[config.mk]
export PLATFORM = asap7
export DESIGN_NAME = checksum_frame_flat
export DESIGN_NICKNAME = d
export VERILOG_FILES = /design/src/rtl/checksum_frame_if.sv /design/src/rtl/checksum_frame.sv /design/src/flat_wrapper.sv
export SDC_FILE = /design/constraint.sdc
export NUM_CORES = 1
export LEC_CHECK = 0
export BUFFER_PORTS_ARGS = -buffer_cell BUFx2_ASAP7_75t_R
export CAP_MARGIN = 20
export CELL_PAD_IN_SITES_DETAIL_PLACEMENT = 0
export CELL_PAD_IN_SITES_GLOBAL_PLACEMENT = 1
export CORE_AREA = 0.8 0.8 17.6 17.8
export CORNER = TC
export DETAILED_ROUTE_END_ITERATION = 8
export DIE_AREA = 0 0 18.4 18.6
export PLACE_DENSITY = 0.75
export SYNTH_ARGS = -nofsm -noshare
export SYNTH_HDL_FRONTEND = slang
export SYNTH_SLANG_ARGS = --single-unit
[constraint.sdc]
# times in ps, capacitances in fF
create_clock -name clk -period 890 [get_ports clk]
set_input_delay 178 -clock clk [delete_from_list [all_inputs] [get_ports clk]]
set_output_delay 178 -clock clk [all_outputs]
set_load 2 [all_outputs]
[src/rtl/checksum_frame_if.sv]
// Sample-stream and result bus of the frame checksum engine.
// The host side drives start/mode/dv/data; the engine drives the results and status.
interface checksum_frame_if #(
  parameter int DATA_W = 8,
  parameter int SUM_W  = 24,
  parameter int CNT_W  = 16
) ();
  logic              start;
  logic [1:0]        mode;
  logic              dv;
  logic [DATA_W-1:0] data;
  logic              busy;
  logic              done;
  logic              done_pulse;
  logic [CNT_W-1:0]  count;
  logic [7:0]        status;
  logic [SUM_W-1:0]  sum;
  logic [SUM_W-1:0]  sum_b;

  modport master (
    output start, mode, dv, data,
    input  busy, done, done_pulse, count, status, sum, sum_b
  );

  modport slave (
    input  start, mode, dv, data,
    output busy, done, done_pulse, count, status, sum, sum_b
  );
endinterface

[src/rtl/checksum_frame.sv]
// Frame checksum engine: accumulates FRAME_LEN samples with wrap-sum, XOR,
// Fletcher dual sum or one's-complement sum, and holds the result until re-armed.
module checksum_frame #(
  parameter int DATA_W    = 8,
  parameter int SUM_W     = 24,
  parameter int CNT_W     = 16,
  parameter int FRAME_LEN = 256
) (
  input  logic             clk,
  input  logic             rstx,
  checksum_frame_if.slave  bus
);

  typedef enum logic [1:0] {
    IDLE = 2'd0,
    RUN  = 2'd1,
    DONE = 2'd2
  } state_t;

  state_t             state_reg, state_next;
  logic [1:0]         mode_reg, mode_next;
  logic [SUM_W-1:0]   sum_reg, sum_next;
  logic [SUM_W-1:0]   sum_b_reg, sum_b_next;
  logic [CNT_W-1:0]   count_reg, count_next;
  logic               pending_reg, pending_next;
  logic               ovf_reg, ovf_next;
  logic               late_reg, late_next;
  logic               pulse_reg, pulse_next;

  logic [DATA_W-1:0]  sample;
  logic [SUM_W-1:0]   data_ext;
  logic [SUM_W:0]     add_a;
  logic [SUM_W:0]     add_b;
  logic               last;

  assign sample   = bus.data;
  assign data_ext = SUM_W'(sample);
  // One extra bit on each adder exposes the carry-out for overflow / end-around carry.
  assign add_a    = {1'b0, sum_reg} + {1'b0, data_ext};
  assign add_b    = {1'b0, sum_b_reg} + {1'b0, add_a[SUM_W-1:0]};
  // Compare against FRAME_LEN-1 so FRAME_LEN = 2^CNT_W works with a CNT_W counter.
  assign last     = (count_reg == CNT_W'(FRAME_LEN - 1));

  always_ff @(posedge clk or negedge rstx) begin
    if (!rstx) begin
      state_reg <= IDLE;
    end else begin
      state_reg <= state_next;
    end
  end

  always_comb begin
    state_next   = state_reg;
    mode_next    = mode_reg;
    sum_next     = sum_reg;
    sum_b_next   = sum_b_reg;
    count_next   = count_reg;
    pending_next = pending_reg;
    ovf_next     = ovf_reg;
    late_next    = late_reg;
    pulse_next   = 1'b0;

    // start wins over dv in every state: the coinciding sample is dropped.
    if (bus.start) begin
      state_next = RUN;
      mode_next  = bus.mode;
      sum_next   = '0;
      sum_b_next = '0;
      count_next = '0;
      ovf_next   = 1'b0;
      late_next  = 1'b0;
    end else begin
      case (state_reg)
        RUN: begin
          if (bus.dv) begin
            case (mode_reg)
              2'd0: begin
                sum_next = add_a[SUM_W-1:0];
                ovf_next = ovf_reg | add_a[SUM_W];
              end
              2'd1: begin
                sum_next = sum_reg ^ data_ext;
              end
              2'd2: begin
                sum_next   = add_a[SUM_W-1:0];
                sum_b_next = add_b[SUM_W-1:0];
                ovf_next   = ovf_reg | add_a[SUM_W] | add_b[SUM_W];
              end
              default: begin
                sum_next = add_a[SUM_W-1:0] + SUM_W'(add_a[SUM_W]);
              end
            endcase
            count_next = count_reg + CNT_W'(1);
            if (last) begin
              state_next   = DONE;
              pulse_next   = 1'b1;
              pending_next = 1'b0;
            end
          end
        end
        DONE: begin
          if (bus.dv) begin
            late_next = 1'b1;
          end
        end
        default: begin
        end
      endcase
    end
  end

  always_ff @(posedge clk or negedge rstx) begin
    if (!rstx) begin
      mode_reg    <= 2'd0;
      sum_reg     <= '0;
      sum_b_reg   <= '0;
      count_reg   <= '0;
      pending_reg <= 1'b1;
      ovf_reg     <= 1'b0;
      late_reg    <= 1'b0;
      pulse_reg   <= 1'b0;
    end else begin
      mode_reg    <= mode_next;
      sum_reg     <= sum_next;
      sum_b_reg   <= sum_b_next;
      count_reg   <= count_next;
      pending_reg <= pending_next;
      ovf_reg     <= ovf_next;
      late_reg    <= late_next;
      pulse_reg   <= pulse_next;
    end
  end

  assign bus.busy       = (state_reg == RUN);
  assign bus.done       = (state_reg == DONE);
  assign bus.done_pulse = pulse_reg;
  assign bus.count      = count_reg;
  assign bus.sum        = sum_reg;
  assign bus.sum_b      = sum_b_reg;
  assign bus.status     = {3'b000, late_reg, ovf_reg, (state_reg == DONE),
                           (state_reg == RUN), pending_reg};

endmodule
[src/flat_wrapper.sv]
// flat-port wrapper written by rule: the top's interface ports become plain ports
module checksum_frame_flat 
#(
  parameter int DATA_W    = 8,
  parameter int SUM_W     = 24,
  parameter int CNT_W     = 16,
  parameter int FRAME_LEN = 256
)
  (clk, rstx, bus_start, bus_mode, bus_dv, bus_data, bus_busy, bus_done, bus_done_pulse, bus_count, bus_status, bus_sum, bus_sum_b);
  checksum_frame_if #(.DATA_W(DATA_W), .SUM_W(SUM_W), .CNT_W(CNT_W)) bus_i ();
  input  logic clk;
  input  logic rstx;
  input wire logic [$bits(bus_i.start)-1:0] bus_start;
  input wire logic [$bits(bus_i.mode)-1:0] bus_mode;
  input wire logic [$bits(bus_i.dv)-1:0] bus_dv;
  input wire logic [$bits(bus_i.data)-1:0] bus_data;
  output wire logic [$bits(bus_i.busy)-1:0] bus_busy;
  output wire logic [$bits(bus_i.done)-1:0] bus_done;
  output wire logic [$bits(bus_i.done_pulse)-1:0] bus_done_pulse;
  output wire logic [$bits(bus_i.count)-1:0] bus_count;
  output wire logic [$bits(bus_i.status)-1:0] bus_status;
  output wire logic [$bits(bus_i.sum)-1:0] bus_sum;
  output wire logic [$bits(bus_i.sum_b)-1:0] bus_sum_b;
  assign bus_i.start = bus_start;
  assign bus_i.mode = bus_mode;
  assign bus_i.dv = bus_dv;
  assign bus_i.data = bus_data;
  assign bus_busy = bus_i.busy;
  assign bus_done = bus_i.done;
  assign bus_done_pulse = bus_i.done_pulse;
  assign bus_count = bus_i.count;
  assign bus_status = bus_i.status;
  assign bus_sum = bus_i.sum;
  assign bus_sum_b = bus_i.sum_b;
  checksum_frame #(.DATA_W(DATA_W), .SUM_W(SUM_W), .CNT_W(CNT_W), .FRAME_LEN(FRAME_LEN)) u_core (.clk(clk), .rstx(rstx), .bus(bus_i));
endmodule
==> reports/metrics.cfg, run 1 <==
[timing]
worst_clock_skew_ps=5.20
tns_ps=0
period_minus_slack_ps=701
fin_crit_sh_pct=78.7
setup_viol=0
clock.fmax_ghz=1.43
tightest_slew_ps=198
relSlewSlack_pct=38.2
rsz0062_at_grt=no
drv_slew=0
finalHoldViolations=0

[setup_path]
critical_path_class=in2reg
worstPathRequired_ps=936
end_kind=flop
crit_arrival_ps=747
startpoint_type=primary input
cp_max_fo=9

[cts]
cts_tree=done
cts_hold_buf=0
clockBufferDepth=2
h-tree-depth=3
cts-root-buf=BUFx4
postCtsSetupBuffers=0
cts_inserted_buffers=9
path_clk_slew_ps=27
cts_resized=0
numClockSinks=72
clock_latency_ps=67

[placement]
dp_hpwl_um=1740
routabilityCongestion=0.564
portBuffers=85

[cells_and_area]
seq_area_sq_um=27.3
fill_cells=1499
area_growth_pct=12.1
drive_gt1_share_pct=34.9
antenna_cells=0
multiInputGateArea_sq_um=61.6
nNetsFinal=904

[detailed_routing]
wl_per_cell_um=2.32
drtAntennaViolNets=0
firstDrtPassIters=4
vias=7664
wl_um=2360
drt_iter0_drc=194
vias_per_cell=7.55
drc_errors=0

[power]
p_sw_uw=95.5
total_leakage_power_uw=0.0892
pwr-share-seq_pct=29.8
internal_power_uw=122
p_sw_share_pct=43.8
peakVddDrop_uv=673
power_frac_comb_pct=38.4
pwr-share-clk_pct=31.8
p_per_area_nw_per_um2=2010
totalPowerFinal_uw=218

[floorplan]
initial_core_util_pct=34.4
pin_count=89
die_h_um=18.6
core-area_sq_um=280
chipWidth_um=18.4
dieArea_sq_um=342
rows=62

[logic_synthesis]
ys.flop_type=DFFASRHQNx1
yosys-top-cells-count=93 x INVx1, 72 x DFFASRHQNx1, 47 x AND3x1, 47 x OR3x1, 45 x XNOR2x2
synth_top_area_cell=DFFASRHQNx1
async_flop_share_pct=100
ys_seq_elements=72
synth.avg_cell_area_sq_um=0.127
ys_top_cells_by_area=DFFASRHQNx1 28%, XNOR2x2 7.5%, AND3x1 4.3%
syn_inst=760
ys_seq_area_share_pct=28.3
netlist.area_leader.share_pct=28.3
yosys.cell_types.count=48
yosys_warnings=1
netlist_area_sq_um=96.5
yosysMostFrequentCell=INVx1

[run_status]
status=completed

[global_routing]
grt_pass1_vias=6973
grt_overflow=0
grt_usage_pct=8.33
grt_pass1_wl_um=3650
grt_max_degree=56

[job]
max_cap_violations=0

[worst_hold_path]
hold_path.class=reg2reg

[cell type report]
cell class / count / area share [%]
tie cells: 75 / 3.03
repair buffers: 87 / 5.89
multi-input cells: 547 / 56.9
inverters: 94 / 3.81
flip-flops and latches: 72 / 25.2
well taps: 124 / 3.34
clock inverters: 6 / 0.755
clock buffers: 10 / 1.04
[power groups by stage]
| stage | registers [uW] | clock network (uW) | logic [uW] |
|---|---|---|---|
| 3_3_place_gp | 66.7 | 0 | 83.3 |
| 4_1_cts | 64.8 | 70.8 | 83.6 |
| 2_1_floorplan | 65.0 | 0 | 72.2 |
| 3_5_place_dp | 66.7 | 0 | 83.5 |
| 6_report | 64.8 | 69.3 | 83.6 |
| 5_1_grt | 65.1 | 73.4 | 87.6 |
[per-layer routing]
layer  wire, um  vias up  share of wire, %  track usage, %
M7            0        -                 0               0
M6            0        0                 0               0
M5           42        0               1.8            1.42
M4          225       50               9.5            3.02
M3         1130      443                48            16.5
M2          958     4338                41            19.7
M1            -     2833                 -               -
[cell usage in the layout, fill, tap and decap left out, types with 5 or more instances in the layout]
master / count
AO21x1: 44
TIEHIx1: 72
OR2x2: 27
AND4x1: 13
AND2x2: 38
XNOR2x2: 45
OR4x1: 16
BUFx2: 85
OA211x2: 14
NOR3x1: 5
OAI22x1: 9
XOR2x2: 11
BUFx4: 9
DFFASRHQNx1: 72
NOR2x1: 25
MAJx2: 12
OA21x2: 36
AO32x1: 14
AO22x1: 19
OR3x1: 47
OR5x1: 8
NAND2x1: 41
AOI21x1: 9
OAI21x1: 17
INVx1: 93
AO31x2: 7
AND3x1: 47
AOI211x1: 7
[per-stage QoR]
step	std cells	cell area, sq um	hold WS (ps)	setup WS [ps]	util (%)
2_1_floorplan	833	99.7	55.3	172	-
3_3_place_gp	999	106	57.0	125	37.9
3_5_place_dp	999	106	57.9	119	37.9
4_1_cts	1015	108	56.6	195	38.6
5_1_grt	1015	108	58.6	172	38.6
6_report	1015	108	57.4	189	38.6
[worst max-delay path, cell delays in order]
cell and delay (ps):
BUFx2 17, AND2x2 23, FAx1 81, INVx1 34
FAx1 26, INVx1 18, FAx1 38, FAx1 45
INVx1 19, MAJx2 37, OR3x1 32, AO31x2 24
OA221x2 38, OA21x2 40, OA211x2 40, OR3x1 33
AOI22x1 15
[cell families (layout without fill, tap and decap cells)]
logic type,count (synthesis),in the layout,share of synthesized area [%]
xor+xnor,59,59,9.85
fa+ha+maj,16,16,2.48
other cells,2,75,0.0906
compound gates,201,201,25.7
simple gates,271,271,25.8
flops,72,72,28.3
buf+inv,139,197,7.84
[worst paths after layout]
check                                     from              endpoint  slack, ps  cells past startpoint
max                                bus_data[0]  u_core.bus.sum_b[22]        189                     17
min                        u_core.bus.sum_b[1]   u_core.bus.sum_b[1]         57                      1
max reg2reg                  u_core.bus.sum[0]  u_core.bus.sum_b[22]        227                     17
min reg2reg                u_core.bus.sum_b[1]   u_core.bus.sum_b[1]         57                      1
max in group asynchronous                 rstx     u_core.bus.sum[2]        641                      2
min in group asynchronous                 rstx  u_core.bus.sum_b[17]        116                      1
No activity file was read; power rests on OpenSTA's default activity.
==> inputs of run 2 (changes only) <==
clock period = 670 ps   (was 890 ps; I/O delays follow)
==> reports/metrics.cfg, run 2 (synthesis results as in run 1) <==
[run_status]
status=completed  ; unchanged

[cells_and_area]
nNetsFinal=919  ; was 904
seq_area_sq_um=27.3  ; unchanged
fill_cells=1435  ; was 1499
area_growth_pct=13.6  ; was 12.1%
fin_util_pct=39.1  ; was 38.6%
antenna_cells=0  ; unchanged
drive_gt1_share_pct=36.0  ; was 34.9%
multiInputGateArea_sq_um=61.6  ; unchanged
mostFrequentLayoutCell=INVx1  ; unchanged
final_cell_mix=93 x INVx1, 86 x BUFx2, 72 x DFFASRHQNx1, 72 x TIEHIx1  ; was 93 x INVx1, 85 x BUFx2, 72 x DFFASRHQNx1, 72 x TIEHIx1

[setup_path]
startpoint_type=flop  ; was primary input
cp_max_fo=6  ; was 9
end_kind=flop  ; unchanged
critical_path_class=reg2reg  ; was in2reg
crit_arrival_ps=639  ; was 747 ps
worst-r2r-setup-slack_ps=79  ; was 227 ps
worstPathRequired_ps=717  ; was 936 ps

[timing]
tns_ps=0  ; unchanged
tightest_slew_ps=162  ; was 198 ps
clock.fmax_ghz=1.69
rsz0062_at_grt=no  ; unchanged
relSlewSlack_pct=49.4  ; was 38.2%
fin_crit_sh_pct=88.3
setup_viol=0  ; unchanged
worst_clock_skew_ps=5.42  ; was 5.20 ps
drv_slew=0  ; unchanged
finalHoldViolations=0  ; unchanged
worst_slack_ps=78.5  ; was 189 ps
period_minus_slack_ps=591

[cts]
cts_resized=0  ; unchanged
cts_inserted_buffers=9  ; unchanged
h-tree-depth=3  ; unchanged
clockBufferDepth=2  ; unchanged
postCtsSetupBuffers=0  ; unchanged
path_clk_slew_ps=26  ; was 27 ps
cts_tree=done  ; unchanged
clock_latency_ps=66  ; was 67 ps
cts_hold_buf=0  ; unchanged
cts-root-buf=BUFx4  ; unchanged
numClockSinks=72  ; unchanged

[power]
peakVddDrop_uv=895  ; was 673 uV
p_per_area_nw_per_um2=2760  ; was 2010 nW/um^2
total_leakage_power_uw=0.0922  ; was 0.0892 uW

[floorplan]
core-area_sq_um=280  ; unchanged
initial_core_util_pct=34.4  ; unchanged
chipWidth_um=18.4  ; unchanged
rows=62  ; unchanged
die_h_um=18.6  ; unchanged
pin_count=89  ; unchanged
dieArea_sq_um=342  ; unchanged

[worst_hold_path]
hold_path.class=reg2reg  ; unchanged

[detailed_routing]
drt_iter0_drc=160  ; was 194
firstDrtPassIters=4  ; unchanged
drtAntennaViolNets=0  ; unchanged
vias_per_cell=7.44  ; was 7.55
wl_per_cell_um=2.31  ; was 2.32 um
vias=7668  ; was 7664
wl_um=2380  ; was 2360 um
drc_errors=0  ; unchanged

[global_routing]
grt_usage_pct=8.37  ; was 8.33%
grt_overflow=0  ; unchanged
grt_pass1_vias=6836  ; was 6973
grt_pass1_wl_um=3650  ; about the same
grt_max_degree=50  ; was 56

[placement]
routabilityCongestion=0.578  ; was 0.564
portBuffers=85  ; unchanged
dp_hpwl_um=1790  ; was 1740 um
pre_cts_ws_ps=10.2  ; was 119 ps

[job]
max_cap_violations=0  ; unchanged

[run 2: cell count changes in the layout (fill, tap and decap cells not counted), sizes merged]
cell	delta
INV	-3
CKINVDC	-1
BUF	+19
[run 2: cell type report]
cell class / count / share of cell area (%)
Tie cell: 75 / 2.99
Clock buffer: 14 / 1.65
Tap cell: 124 / 3.30
Timing Repair Buffer: 102 / 7.06
Sequential cell: 72 / 24.9
Inverter: 94 / 3.76
Clock inverter: 2 / 0.173
Multi-Input combinational cell: 547 / 56.2
[run 2: worst paths after layout]
kind,startpoint,to,cells after the start
setup / recovery,u_core.bus.sum[0],u_core.ovf_reg,18
hold / removal,u_core.bus.sum_b[2],u_core.bus.sum_b[2],1
setup reg to reg,u_core.bus.sum[0],u_core.ovf_reg,18
hold reg to reg,u_core.bus.sum_b[2],u_core.bus.sum_b[2],1
max in group asynchronous,rstx,u_core.pending_reg,2
min in group asynchronous,rstx,u_core.bus.sum_b[15],1
[run 2: per-stage QoR]
step	power (uW)	instance area (sq um)	std cells	hold WS (ps)
finish	302	110	1030	55.8
global route	313	110	1030	56.7
CTS	303	110	1030	56.2
detailed placement	202	108	1014	56.8
global placement	202	108	1014	56.5
floorplan	182	99.8	833	55.3
[run 2: worst max-delay path: stages (launching register included)]
cell         delay (ps)
DFFASRHQNx1          66
INVx1                22
AND2x2               26
FAx1                 56
INVx1                23
FAx1                 20
INVx1                20
FAx1                 33
FAx1                 39
INVx1                17
MAJx2                35
OR3x1                33
AO31x2               24
OA221x2              38
OA21x2               34
BUFx3                27
AO211x2              25
AO31x2               19
AOI211x1             14
[run 2: routing by layer]
metal | routed length [um] | vias to the layer above | part of all wire (%) | track usage, %
M1 | - | 2864 | - | -
M7 | 0 | - | 0 | 0
M2 | 956 | 4312 | 40 | 19.4
M3 | 1150 | 439 | 48 | 16.9
M5 | 40 | 0 | 1.7 | 1.37
M4 | 230 | 53 | 9.7 | 3.05
M6 | 0 | 0 | 0 | 0
[run 2: power by group]
group / switching [uW] / leakage, uW / internal (uW)
Clock: 49.9 / 0.00260 / 52.1
Sequential: 6.03 / 0.0105 / 80.0
Combinational: 65.2 / 0.0791 / 48.7
